--- config.mk ---
export PLATFORM = asap7
export DESIGN_NAME = cam_init_seq
export DESIGN_NICKNAME = d
export VERILOG_FILES = /design/src/rtl/cam_init_pkg.sv /design/src/rtl/cam_init_seq.sv
export SDC_FILE = /design/constraint.sdc
export NUM_CORES = 1
export LEC_CHECK = 0
export BUFFER_PORTS_ARGS = -buffer_cell BUFx2_ASAP7_75t_R
export CAP_MARGIN = 10
export CORE_ASPECT_RATIO = 1.75
export CORE_MARGIN = 1.5
export CORE_UTILIZATION = 55
export CORNER = BC
export DETAILED_ROUTE_END_ITERATION = 12
export HOLD_SLACK_MARGIN = 10.0
export PLACE_DENSITY = 0.78
export SYNTH_ARGS = -nofsm -noshare
export SYNTH_HDL_FRONTEND = slang
export SYNTH_SLANG_ARGS = --single-unit
--- constraint.sdc ---
# times in ps, capacitances in fF
create_clock -name clk -period 280 [get_ports clk]
set_input_delay 14 -clock clk [delete_from_list [all_inputs] [get_ports clk]]
set_output_delay 14 -clock clk [all_outputs]
set_load 1 [all_outputs]
--- src/rtl/cam_init_pkg.sv ---
// Shared definitions for the camera register-initialisation sequencer.
// Holds the FSM state encoding, the marker addresses and the table-entry field accessors.
// Entry layout: {reg_addr[15:0], reg_data[7:0]}.
package cam_init_pkg;

  localparam int ENTRY_W = 24;

  // Table entries whose reg_addr is one of these markers are not written to the sensor.
  localparam logic [15:0] DELAY_ADDR = 16'hFFFF;
  localparam logic [15:0] END_ADDR   = 16'hFFFE;

  typedef enum logic [3:0] {
    ST_IDLE     = 4'd0,
    ST_FETCH    = 4'd1,
    ST_LATCH    = 4'd2,
    ST_ISSUE    = 4'd3,
    ST_WAIT_ACK = 4'd4,
    ST_DELAY    = 4'd5,
    ST_NEXT     = 4'd6,
    ST_DONE     = 4'd7,
    ST_ERROR    = 4'd8
  } state_t;

  function automatic logic [15:0] entry_addr(input logic [ENTRY_W-1:0] e);
    return e[23:8];
  endfunction

  function automatic logic [7:0] entry_data(input logic [ENTRY_W-1:0] e);
    return e[7:0];
  endfunction

endpackage

--- src/rtl/cam_init_seq.sv ---
// Camera register-init sequencer: walks the table, one SCCB write per entry, with delays and retry.
// Ports: clk/reset; initial_en arm level; lut_index/lut_data table port; sccb_req/addr/wdata/ack/nack
// write handshake; busy, init_done, init_err status. All outputs registered.
module cam_init_seq
  import cam_init_pkg::*;
#(
  parameter logic [7:0]  LUT_SIZE     = 8'd200,
  parameter logic [1:0]  MAX_RETRY    = 2'd3,
  parameter logic [19:0] DELAY_CYCLES = 20'd24000
) (
  input  logic               clk,
  input  logic               reset,
  input  logic               initial_en,
  output logic [7:0]         lut_index,
  input  logic [ENTRY_W-1:0] lut_data,
  output logic               sccb_req,
  output logic [15:0]        sccb_addr,
  output logic [7:0]         sccb_wdata,
  input  logic               sccb_ack,
  input  logic               sccb_nack,
  output logic               busy,
  output logic               init_done,
  output logic               init_err
);

  state_t      state;
  logic [1:0]  retry;
  logic [19:0] cyc_cnt;
  logic [7:0]  unit_cnt;
  logic        abort;   // initial_en dropped while a bus write was in flight

  always_ff @(posedge clk or posedge reset) begin
    if (reset) begin
      state      <= ST_IDLE;
      lut_index  <= '0;
      sccb_req   <= 1'b0;
      sccb_addr  <= '0;
      sccb_wdata <= '0;
      busy       <= 1'b0;
      init_done  <= 1'b0;
      init_err   <= 1'b0;
      retry      <= '0;
      cyc_cnt    <= '0;
      unit_cnt   <= '0;
      abort      <= 1'b0;
    end else if (!initial_en &&
                 (state inside {ST_FETCH, ST_LATCH, ST_ISSUE, ST_DELAY, ST_NEXT})) begin
      // No bus transaction is open in these states, so the walk can be dropped at once.
      state <= ST_IDLE;
      busy  <= 1'b0;
    end else begin
      case (state)
        ST_IDLE: begin
          abort <= 1'b0;
          if (initial_en) begin
            state     <= ST_FETCH;
            lut_index <= '0;
            retry     <= '0;
            busy      <= 1'b1;
          end
        end

        // ROM is registered: lut_data for the current index is valid in LATCH.
        ST_FETCH: state <= ST_LATCH;

        ST_LATCH: begin
          if (entry_addr(lut_data) == END_ADDR) begin
            state     <= ST_DONE;
            busy      <= 1'b0;
            init_done <= 1'b1;
          end else if (entry_addr(lut_data) == DELAY_ADDR) begin
            unit_cnt <= entry_data(lut_data);
            cyc_cnt  <= '0;
            state    <= (entry_data(lut_data) == 8'd0) ? ST_NEXT : ST_DELAY;
          end else begin
            sccb_addr  <= entry_addr(lut_data);
            sccb_wdata <= entry_data(lut_data);
            state      <= ST_ISSUE;
          end
        end

        // Entered from LATCH or after a NACK; req is low here, which guarantees the idle
        // clk between consecutive requests.
        ST_ISSUE: begin
          sccb_req <= 1'b1;
          state    <= ST_WAIT_ACK;
        end

        ST_WAIT_ACK: begin
          if (sccb_nack) begin  // nack has priority over a simultaneous ack
            sccb_req <= 1'b0;
            if (abort || !initial_en) begin
              state <= ST_IDLE;
              busy  <= 1'b0;
            end else if (retry < MAX_RETRY) begin
              retry <= retry + 2'd1;
              state <= ST_ISSUE;
            end else begin
              state    <= ST_ERROR;
              busy     <= 1'b0;
              init_err <= 1'b1;
            end
          end else if (sccb_ack) begin
            sccb_req <= 1'b0;
            if (abort || !initial_en) begin
              state <= ST_IDLE;
              busy  <= 1'b0;
            end else begin
              state <= ST_NEXT;
            end
          end else if (!initial_en) begin
            abort <= 1'b1;
          end
        end

        // unit_cnt is non-zero on entry; each unit is DELAY_CYCLES clks.
        ST_DELAY: begin
          if (cyc_cnt == DELAY_CYCLES - 20'd1) begin
            cyc_cnt  <= '0;
            unit_cnt <= unit_cnt - 8'd1;
            if (unit_cnt == 8'd1) state <= ST_NEXT;
          end else begin
            cyc_cnt <= cyc_cnt + 20'd1;
          end
        end

        ST_NEXT: begin
          retry <= '0;
          if (lut_index == LUT_SIZE - 8'd1) begin
            state     <= ST_DONE;
            busy      <= 1'b0;
            init_done <= 1'b1;
          end else begin
            lut_index <= lut_index + 8'd1;
            state     <= ST_FETCH;
          end
        end

        ST_DONE: begin
          if (!initial_en) begin
            state     <= ST_IDLE;
            init_done <= 1'b0;
          end
        end

        ST_ERROR: begin
          if (!initial_en) begin
            state    <= ST_IDLE;
            init_err <= 1'b0;
          end
        end

        default: begin
          state <= ST_IDLE;
          busy  <= 1'b0;
        end
      endcase
    end
  end

endmodule
# Word level (Yosys, flattened, before mapping)
# Cells that the tools add are included.
dict set report totals {
  register_bits 71
  out_inout_bits 36
  wordCells 142
}
dict set report op_classes {
  magnitude_cmp 1
  bitwise 3
  n_addsub 4
  muxes 56
  n_eq_ne 40
  reduce_logical 26
}
# operator count
set op_table {}
lappend op_table {{$mux W20} 3}
lappend op_table {{$mux W8} 5}
lappend op_table {{$pmux W20 S2} 1}
lappend op_table {{$mux W4} 9}
lappend op_table {{$eq A16 B16 Y1 const B} 2}
lappend op_table {{$pmux W4 S8} 1}
lappend op_table {{$pmux W8 S2} 2}
lappend op_table {{$ne A2 B2 Y1 const B} 12}
lappend op_table {{$add A20 B1 Y20 const B} 1}
lappend op_table {{$eq A20 B15 Y1 const B} 1}
lappend op_table {{$mux W1} 20}
lappend op_table {{$reduce_and A5 Y1} 4}
lappend op_table {{$eq A4 B3 Y1 const B} 4}
lappend op_table {{$mux W3} 4}
lappend op_table {{$ne A3 B1 Y1 const B} 4}
lappend op_table {{$ne A4 B4 Y1 const B} 3}
lappend op_table {{$reduce_and A4 Y1} 3}
lappend op_table {{$reduce_and A6 Y1} 2}
lappend op_table {{$mux W2} 5}
lappend op_table {{$ne A2 B1 Y1 const B} 5}
lappend op_table {{$reduce_bool A2 Y1} 5}
lappend op_table {{$add A8 B1 Y8 const B} 1}
lappend op_table {{$eq A4 B2 Y1 const B} 2}
lappend op_table {{$eq A8 B1 Y1 const B} 1}
lappend op_table {{24 further kinds} 30}

# Longest topological paths before layout
# Gate-level depths: netlist (run 1).
dict set report logic_depth {
  depth_word 7
  ltp_mapped 8
}

# Worst setup path before layout (run 1)
# Ideal clock, no wire load.
dict set report synth_path {
  path_kind {flip-flop to flip-flop}
  startpoint {reg state[3]}
  endpoint {reg cyc_cnt[11]}
  required_ps 265.4
  stages_incl_launch_ff 8
  setup_ps 14.6
  path_slack_ps 57.0
  arrival_ps 208.4
  synth_period_minus_slack_ps 223.0
  n_path_buf 1
  path_cell_list {DFFASRHQNx1 -> NAND2x1 -> OR3x1 -> OA221x2 -> BUFx6f -> NAND2x1 -> XOR2x2 -> AND2x2}
}
dict set report synth_between {
  elab_chain_len 5
}
# element line_no
set synth_rtl {}
lappend synth_rtl {{from (decl)} cam_init_seq.sv:26} ;# state_t state;
lappend synth_rtl {{from (signal assigned)} cam_init_seq.sv:74} ;# state <= (entry_data(lut_data) == 8'd0) ? ST_NEXT : ST_DELAY;
lappend synth_rtl {{$eq A4 B1 Y1, or another cell as far along} cam_init_seq.sv:47} ;# (state inside {ST_FETCH, ST_LATCH, ST_ISSUE, ST_DELAY, ST_NEXT})) begin
lappend synth_rtl {{$reduce_bool A5 Y1} cam_init_seq.sv:47}
lappend synth_rtl {{$logic_and A1 B1 Y1} cam_init_seq.sv:46} ;# end else if (!initial_en &&
lappend synth_rtl {{$not A1 Y1 (no line)} -}
lappend synth_rtl {{$reduce_and A4 Y1 (no line)} -}
lappend synth_rtl {{to (signal assigned)} cam_init_seq.sv:123} ;# cyc_cnt <= cyc_cnt + 20'd1;
lappend synth_rtl {{to (decl)} cam_init_seq.sv:28} ;# logic [19:0] cyc_cnt;
# Parallel ways exist; a longest one is shown, timed or not.
# A chain may end at the register's enable or synchronous reset.

# Final worst setup path (run 1)
dict set report layout_path {
  startpoint {reg state[2]}
  endpoint {reg cyc_cnt[11]}
}
# Same word-level chain as after synthesis.

==> results of run 1 <==
## final cells by class
type | instances | area share (%)
clock buffer | 10 | 1.37
sequential | 71 | 33.8
tie | 71 | 3.90
timing repair buffer | 156 | 14.5
tap | 102 | 3.73
multi-input combinational | 297 | 38.4
inverter | 66 | 3.68
clock inverter | 6 | 0.658
## metrics by stage
stage          instances  util (%)  cell area (sq um)  total power, mW
2_1_floorplan        524         -               65.2             1.53
3_3_place_gp         679      65.4               72.0             1.69
3_5_place_dp         679      65.4               72.0             1.70
4_1_cts              777      72.3               79.6             2.04
5_1_grt              779      72.4               79.7             2.12
6_report             779      72.4               79.7             2.05
## worst min-delay path, cell delays in order
cell and delay (ps):
BUFx2 10, BUFx2 15, AO32x1 15, AO32x1 18
## placed cells by master (no fill, tap or decap), types with 14 or more instances in the layout
| master | count |
|---|---|
| AND2x2 | 24 |
| NOR2x1 | 16 |
| OA21x2 | 46 |
| TIEHIx1 | 71 |
| AND4x1 | 22 |
| DFFASRHQNx1 | 71 |
| AO21x1 | 14 |
| NAND2x1 | 44 |
| BUFx2 | 148 |
| AND3x1 | 22 |
| OAI21x1 | 14 |
| INVx1 | 63 |
## flip-flops by register name, indices dropped and copies added, names as in the netlist
register,count
sccb_req,1
state,4
init_done,1
unit_cnt,8
cyc_cnt,20
retry,2
busy,1
abort,1
sccb_wdata,8
sccb_addr,16
init_err,1
lut_index,8
## power by group
part | total (mW) | switching [mW] | leakage, nW | internal [mW]
logic | 1.03 | 0.470 | 31.5 | 0.564
clock network | 0.254 | 0.148 | 1.23 | 0.106
registers | 0.761 | 0.177 | 8.10 | 0.584
total | 2.05 | 0.794 | 40.9 | 1.26
## cells by family after synthesis
family,Yosys count,share of synthesized area (%)
DFF,71,43.3
buffers and inverters,85,7.28
other,1,0.0704
and+or+nand+nor,177,27.2
AOI/OAI and AO/OA,108,19.0
xor gates and xnor gates,12,3.10
## metal layers
layer | GRT usage [%] | up-vias
M7 | 0 | -
M6 | 0 | 0
M5 | 3.42 | 0
M4 | 1.57 | 63
M3 | 22.0 | 338
M2 | 17.2 | 2766
M1 | - | 1924
## cell usage after synthesis (3+ instances only)
library cell,n,area [sq um]
OR4x1,6,0.612
OA211x2,8,0.933
NOR2x1,16,1.40
NAND2x1,44,3.85
INVx1,64,2.80
OA21x2,46,4.69
OR5x1,7,0.816
AND2x2,24,2.10
AND3x1,22,1.92
BUFx3,5,0.437
AND5x1,7,0.816
AND4x1,22,2.25
XNOR2x2,10,1.60
OR2x2,9,0.787
DFFASRHQNx1,71,26.9
AO21x1,14,1.22
AOI21x1,11,1.28
AO22x1,3,0.394
BUFx2,12,0.875
AO32x1,7,0.816
OR3x1,11,0.962
OAI21x1,14,1.63
## worst paths after layout
check                                              start                        end  slack, ps  cells after the start
worst max-delay path                state[2]$_DFFE_PP0P_    cyc_cnt[11]$_DFFE_PP0P_         33                      6
worst min-delay path                         lut_data[5]    unit_cnt[5]$_DFFE_PP0P_         12                      4
worst max register to register      state[2]$_DFFE_PP0P_    cyc_cnt[11]$_DFFE_PP0P_         33                      6
worst min register to register  lut_index[5]$_DFFE_PP0P_   lut_index[5]$_DFFE_PP0P_         40                      1
max in group asynchronous                          reset     cyc_cnt[5]$_DFFE_PP0P_        219                      4
min in group asynchronous                          reset  sccb_addr[10]$_DFFE_PP0P_         13                      4
==> results.json, run 1 <==
{
  "status": "finished, final reports clean",
  "whs_ps": 12.5,
  "pre_cts_ws_ps": 39.6,
  "multi_input_area_sq_um": 30.6,
  "max-slew-margin-rel_pct": 43.2,
  "dp_hpwl_um": 973,
  "fp.dieH_um": 17.1,
  "grt_pass1_wl_mm": 2.29,
  "drc_errors": 0,
  "vias_per_cell": 6.54,
  "rsz0062_at_grt": "no",
  "nFillCells": 529,
  "clk_latency_ps": 48,
  "powerDensity_mw_per_mm2": 25700,
  "cp.arrival_ps": 281,
  "cts_tree": "built",
  "worstSetupEndpointType": "flip-flop",
  "routedWlPerCell_um": 1.80,
  "tightestPinTransition_ps": 182,
  "crit_type": "reg -> reg",
  "tns_ps": 0,
  "htree_levels": 3,
  "highest_layer": "M5",
  "io_buffers": 64,
  "regArea_sq_um": 26.9,
  "post_cts_resized": 0,
  "overflow": 0,
  "fmax_mhz": 4050,
  "syn_inst": 454,
  "fin_skew_ps": 3.77,
  "yosysWarnings": 1,
  "drv_slew": 0,
  "core_sq_um": 110,
  "finalWorstSetupSlack_ps": 33.3,
  "wirelength_mm": 1.40,
  "start_util_pct": 56.4,
  "cts-root-buf": "BUFx4",
  "io_pins": 65,
  "wl_m4_um": 92,
  "diodes": 0,
  "die_area_sq_um": 188,
  "ys_ff_latch": 71,
  "row_count": 51,
  "cp-start-kind": "flip-flop",
  "crit_buf_inv": 0,
  "crit_required_ps": 314,
  "cts_setup_buffers": 0,
  "grt_max_degree": 72,
  "crit_fanout": 18,
  "hold_viol": 0,
  "setup_viol": 0,
  "cp_slowest_cell": "DFFASRHQNx1",
  "m2_length_um": 428,
  "antenna_left": 0,
  "drive_gt1_share_pct": 41.5,
  "gp_congestion": 0.535,
  "die_x_um": 11.0,
  "path_clk_slew_ps": 18,
  "maxCapViolations": 0,
  "seq_area_frac_synth_pct": 43.3,
  "clkSinkCount": 71,
  "period_minus_slack_ps": 247,
  "drt-initial-drc-count": 187,
  "p_leak_nw": 40.9,
  "cpPeakStageDelay_ps": 68,
  "syn_area_sq_um": 62.1,
  "syn2layout_area_growth_pct": 28.4,
  "num_vias": 5091,
  "crit_chain": "NAND2x1, OR3x1, OA221x2, NAND2x1, XOR2x2, AND2x2",
  "ir_drop_mv": 6.21,
  "async_flop_share_pct": 100,
  "synth_area_per_cell_sq_um": 0.137,
  "cts_max_path_buffers": 2,
  "yosysUniqueCellTypes": 37,
  "numCtsBuffers": 9,
  "nNetsFinal": 701,
  "firstDrtPassIters": 3,
  "track_usage_pct": 9.21,
  "synthFlopType": "DFFASRHQNx1",
  "route.m3.wl_um": 815,
  "crit_family": "simple AND/OR/NAND/NOR gates",
  "fin_crit_sh_pct": 88.1,
  "ctsHoldBuffers": 82,
  "crit_top_cell": "NAND2x1",
  "grt_pass1_vias": 4883,
  "hold_path_class": "in -> reg"
}
(Power assumes the default switching activity.)
==> inputs of run 2 (changes only) <==
--- a/config.mk
+++ b/config.mk
@@ -14,6 +14,7 @@
 export DETAILED_ROUTE_END_ITERATION = 12
 export HOLD_SLACK_MARGIN = 10.0
 export PLACE_DENSITY = 0.78
+export REMOVE_ABC_BUFFERS = 1
 export SYNTH_ARGS = -nofsm -noshare
 export SYNTH_HDL_FRONTEND = slang
 export SYNTH_SLANG_ARGS = --single-unit
==> run 2 against run 1 <==
Net effect:
- wire length rose by 1.1%
- core utilization is 0.32 points higher
- register-to-register slack worse by 8 ps
- sequential share of layout area down 0.15 points
- flip-flop and latch count stayed put
- global-route usage hardly changed
- worst setup slack got worse by 8.2 ps
- power increased by 1.5%
- sequential power is essentially flat
- die area unchanged
- clock skew is 0.47 ps lower
==> results.json, run 2 (synthesized netlist as in run 1, its figures left out) <==
{
  "powerDensity_mw_per_mm2": 26000,
  "track_usage_pct": 9.18,
  "antenna_left": 0,
  "crit_buf_inv": 1,
  "final_cells": 780,
  "io_pins": 65,
  "dp_cells": 679,
  "crit_fanout": 18,
  "rsz0062_at_grt": "no",
  "dp_hpwl_um": 990,
  "die_area_sq_um": 188,
  "top_regs": "cyc_cnt: 20 flops, sccb_addr: 16 flops",
  "pre_cts_ws_ps": 33.5,
  "grt_pass1_wl_mm": 2.25,
  "crit_chain": "INVx2, OR3x1, OA221x2, NAND2x1, XOR2x2, AND2x2",
  "mostFrequentLayoutCell": "BUFx2",
  "crit_family": "simple AND/OR/NAND/NOR gates",
  "cpPeakStageDelay_ps": 66,
  "cts_tree": "built",
  "row_count": 51,
  "tns_ps": 0,
  "htree_levels": 3,
  "clk_latency_ps": 48,
  "path_clk_slew_ps": 18,
  "fin_skew_ps": 3.29,
  "overflow": 0,
  "drt-initial-drc-count": 103,
  "largest_register": "cyc_cnt",
  "num_vias": 4987,
  "fp.dieH_um": 17.1,
  "max-slew-margin-rel_pct": 72.3,
  "cp-start-kind": "flip-flop",
  "period_minus_slack_ps": 255,
  "vias_per_cell": 6.39,
  "crit_required_ps": 314,
  "tightestPinTransition_ps": 88.6,
  "cp.arrival_ps": 289,
  "maxCapViolations": 0,
  "hold_path_class": "in -> async",
  "nFillCells": 547,
  "fin_crit_sh_pct": 91.0,
  "die_x_um": 11.0,
  "gp_congestion": 0.544,
  "cp_slowest_cell": "DFFASRHQNx1",
  "fin_area_sq_um": 80.1,
  "placed_cell_area_sq_um": 72.0,
  "core_sq_um": 110,
  "drv_slew": 0,
  "grt_pass1_vias": 4855,
  "io_buffers": 64,
  "largest_reg_flops": 20,
  "hold_viol": 0,
  "numCtsBuffers": 9,
  "syn2layout_area_growth_pct": 28.9,
  "multi_input_area_sq_um": 30.6,
  "most-common-layout-cells": "149 x BUFx2, 71 x DFFASRHQNx1, 71 x TIEHIx1",
  "fmax_mhz": 3920,
  "grt_max_degree": 56,
  "ir_drop_mv": 6.10,
  "cts-root-buf": "BUFx4",
  "firstDrtPassIters": 4,
  "nNetsFinal": 702,
  "p_leak_nw": 41.2,
  "worstSetupEndpointType": "flip-flop",
  "wirelength_mm": 1.42,
  "cts_max_path_buffers": 2,
  "finalWorstSetupSlack_ps": 25.1,
  "regArea_sq_um": 26.9,
  "start_util_pct": 56.4,
  "drive_gt1_share_pct": 41.6,
  "diodes": 0,
  "drc_errors": 0,
  "crit_type": "reg -> reg",
  "status": "finished, final reports clean",
  "routedWlPerCell_um": 1.81,
  "setup_viol": 0,
  "post_cts_resized": 0,
  "clkSinkCount": 71
}
-- run 2: changes by cell type in the layout (fill, tap and decap cells not counted), sizes merged --
| cell | before | now |
|---|---|---|
| BUF | 166 | 168 |
| INV | 72 | 71 |
-- run 2: what timing repair did --
item,in CTS,in global routing
hold buffers,84,1
setup buffers,0,0
endpoints found under the hold margin,54,1
-- run 2: stage by stage --
| step | hold WS, ps | utilization, % | total power, mW |
|---|---|---|---|
| finish | 10.8 | 72.7 | 2.08 |
| global route | 12.1 | 72.7 | 2.14 |
| CTS | 10.7 | 72.7 | 2.07 |
| detailed placement | 26.8 | 65.4 | 1.70 |
| global placement | 26.0 | 65.4 | 1.68 |
| floorplan | 16.3 | - | 1.50 |
-- run 2: final timing paths --
check,from,end,slack (ps),cells after the start
min in group clk,sccb_nack,retry[0]$_DFFE_PP0P_,15,5
worst min-delay path,reset,unit_cnt[1]$_DFFE_PP0P_,11,5
worst min register to register,lut_index[5]$_DFFE_PP0P_,lut_index[5]$_DFFE_PP0P_,39,1
worst max-delay path,state[0]$_DFFE_PP0P_,cyc_cnt[11]$_DFFE_PP0P_,25,6
worst max register to register,state[0]$_DFFE_PP0P_,cyc_cnt[11]$_DFFE_PP0P_,25,6
max in group asynchronous,reset,init_err$_DFFE_PP0P_,237,5
-- run 2: power breakdown --
group,total (mW),internal [mW],switching [mW]
sequential,0.762,0.584,0.179
combinational,1.03,0.565,0.465
clock,0.286,0.137,0.150
-- run 2: cell type report --
| type | instances | area share (%) |
|---|---|---|
| multi-input combinational | 297 | 38.2 |
| tap | 102 | 3.72 |
| tie | 71 | 3.88 |
| clock buffer | 11 | 1.73 |
| clock inverter | 5 | 0.565 |
| inverter | 66 | 3.66 |
| sequential | 71 | 33.6 |
| timing repair buffer | 157 | 14.6 |
-- run 2: worst reg2reg max path, stage by stage (launching register included) --
cell and delay, ps:
DFFASRHQNx1 66, INVx2 20, OR3x1 34, OA221x2 49
NAND2x1 29, XOR2x2 29, AND2x2 14
-- run 2: per-layer routing --
metal	vias up	track usage (%)	wire, um
M1	1926	-	-
M2	2696	16.8	445
M3	318	22.6	831
M4	47	2.12	95
M5	0	2.46	42
M6	0	0	0
M7	-	0	0
==> inputs of run 3 (changes only) <==
--- a/config.mk
+++ b/config.mk
@@ -8,12 +8,12 @@
 export BUFFER_PORTS_ARGS = -buffer_cell BUFx2_ASAP7_75t_R
 export CAP_MARGIN = 10
 export CORE_ASPECT_RATIO = 1.75
-export CORE_MARGIN = 1.5
-export CORE_UTILIZATION = 55
+export CORE_UTILIZATION = 45
 export CORNER = BC
 export DETAILED_ROUTE_END_ITERATION = 12
+export GPL_ROUTABILITY_DRIVEN = 0
 export HOLD_SLACK_MARGIN = 10.0
-export PLACE_DENSITY = 0.78
+export PLACE_DENSITY = 0.66
 export REMOVE_ABC_BUFFERS = 1
 export SYNTH_ARGS = -nofsm -noshare
 export SYNTH_HDL_FRONTEND = slang
==> run 3 against run 2 <==
Net effect:
- sequential share of layout area fell by 0.061 points
- combinational power hardly changed
- worst hold slack got worse by 0.78 ps
- final cell count grew 1.3%
- first-iteration DRC count down 21%
- wire length shrank 5.0%
- clock skew rose by 1.4 ps
- worst setup slack better by 0.58 ps
- global-route usage decreased by 0.26 points
- non-clock buffer count shrank 2
- via count is 0.20% lower
- highest routed layer unchanged
==> results.json, run 3 (synthesized netlist as in run 1, its figures left out) <==
{
  "status": "finished, final reports clean",
  "cp.arrival_ps": 289,
  "io_pins": 65,
  "die_area_sq_um": 191,
  "dp_hpwl_um": 987,
  "rr_endpoint": "cyc_cnt[19]$_DFFE_PP0P_",
  "pwr-share-clk_pct": 12.6,
  "worstSetupEndpointType": "flip-flop",
  "fmax_mhz": 3930,
  "crit_required_ps": 314,
  "most-common-layout-cells": "148 x BUFx2, 71 x DFFASRHQNx1, 71 x TIEHIx1",
  "comb_power_share_pct": 49.9,
  "powerDensity_mw_per_mm2": 25400,
  "power_mw": 2.04,
  "setup_viol": 0,
  "pre_cts_ws_ps": 32.8,
  "ctsHoldBuffers": 83,
  "cp-endpoint": "cyc_cnt[19]$_DFFE_PP0P_",
  "reg2reg_slack_ps": 26,
  "cts_setup_buffers": 0,
  "cts_max_path_buffers": 2,
  "max-slew-margin-rel_pct": 41.7,
  "path_clk_slew_ps": 20,
  "hold_viol": 0,
  "finalWorstSetupSlack_ps": 25.7,
  "grt_pass1_vias": 4854,
  "die_x_um": 10.9,
  "hold_path_class": "in -> reg",
  "crit_fanout": 18,
  "diodes": 0,
  "firstDrtPassIters": 3,
  "syn2layout_area_growth_pct": 29.2,
  "cts_tree": "built",
  "fp.dieH_um": 17.5,
  "drive_gt1_share_pct": 41.4,
  "core_sq_um": 135,
  "io_buffers": 64,
  "routedWlPerCell_um": 1.70,
  "tightestPinTransition_ps": 187,
  "m2_length_um": 470,
  "largest_register": "cyc_cnt",
  "critPathLaunch": "state[1]$_DFFE_PP0P_",
  "top_regs": "cyc_cnt: 20 flops, sccb_addr: 16 flops",
  "numCtsBuffers": 9,
  "r2r_start": "state[1]$_DFFE_PP0P_",
  "wl_m4_um": 73,
  "grt_pass1_wl_mm": 2.25,
  "p_leak_nw": 40.8,
  "overflow": 0,
  "grt_max_degree": 50,
  "ir_drop_mv": 5.24,
  "fin_crit_sh_pct": 90.8,
  "pwr-share-seq_pct": 37.5,
  "r2r_cells": 6,
  "antenna_left": 0,
  "largest_reg_flops": 20,
  "whs_ps": 10.0,
  "drv_slew": 0,
  "vias_per_cell": 6.30,
  "crit_type": "reg -> reg",
  "route.m3.wl_um": 751,
  "clk_latency_ps": 49,
  "nFillCells": 773,
  "mostFrequentLayoutCell": "BUFx2",
  "maxCapViolations": 0,
  "nNetsFinal": 700,
  "track_usage_pct": 8.92,
  "drc_errors": 0,
  "cp-start-kind": "flip-flop",
  "drt-initial-drc-count": 81,
  "start_util_pct": 45.8,
  "internal-power_mw": 1.24,
  "period_minus_slack_ps": 254,
  "cts-root-buf": "BUFx4",
  "num_vias": 4977,
  "clkSinkCount": 71,
  "htree_levels": 3,
  "swShare_pct": 39.1,
  "fin_util_pct": 59.2,
  "rsz0062_at_grt": "no",
  "row_count": 57,
  "fin_skew_ps": 4.73,
  "switching_power_mw": 0.796,
  "post_cts_resized": 0,
  "wirelength_mm": 1.34
}
## run 3: power groups by stage
| stage | clock network (mW) | logic, mW | registers (mW) |
|---|---|---|---|
| after detailed placement | 0 | 0.922 | 0.774 |
| after global placement | 0 | 0.912 | 0.771 |
| after global routing | 0.271 | 1.06 | 0.777 |
| after floorplan | 0 | 0.741 | 0.756 |
| final | 0.256 | 1.02 | 0.765 |
| after CTS | 0.259 | 1.01 | 0.764 |
## run 3: worst min-delay path by stage
| stage | from | to | depth (start not counted) |
|---|---|---|---|
| 6_report | sccb_nack | retry[0]$_DFFE_PP0P_ | 5 |
| 5_1_grt | sccb_nack | retry[0]$_DFFE_PP0P_ | 5 |
| 4_1_cts | sccb_nack | retry[0]$_DFFE_PP0P_ | 5 |
| 3_5_place_dp | lut_data[17] | sccb_addr[9]$_DFFE_PP0P_ | 2 |
| 3_3_place_gp | lut_data[18] | sccb_addr[10]$_DFFE_PP0P_ | 2 |
| 2_1_floorplan | initial_en | init_err$_DFFE_PP0P_ | 1 |
## run 3: layout make-up
cell class	count	area (sq um)	share of cell area [%]
clock buffers	9	0.919	1.15
clock inverters	7	0.875	1.09
repair buffers	155	11.5	14.4
flip-flops and latches	71	26.9	33.6
inverters	66	2.93	3.65
multi-input cells	297	30.6	38.2
tie cells	71	3.11	3.87
well taps	114	3.32	4.14
## run 3: critical path, stage by stage, from the launching register on
cell and delay (ps):
DFFASRHQNx1 70, INVx1 29, AND3x1 26, OA221x2 40
AND5x1 36, XNOR2x2 23, AND2x4 13
## run 3: per-stage QoR
stage | setup TNS, ps | std cells | instance area, sq um
after floorplan | -626 | 505 | 63.6
after global placement | 0 | 690 | 72.3
after detailed placement | 0 | 690 | 72.3
after CTS | 0 | 789 | 80.1
after global routing | 0 | 790 | 80.2
final | 0 | 790 | 80.2
## run 3: layer usage
metal | GRT usage (%) | vias to the layer above | share of wire (%)
M2 | 17.9 | 2767 | 35
M5 | 3.33 | 0 | 3.6
M6 | 0 | 0 | 0
M3 | 20.6 | 233 | 56
M7 | 0 | - | 0
M1 | - | 1922 | -
M4 | 1.31 | 55 | 5.4
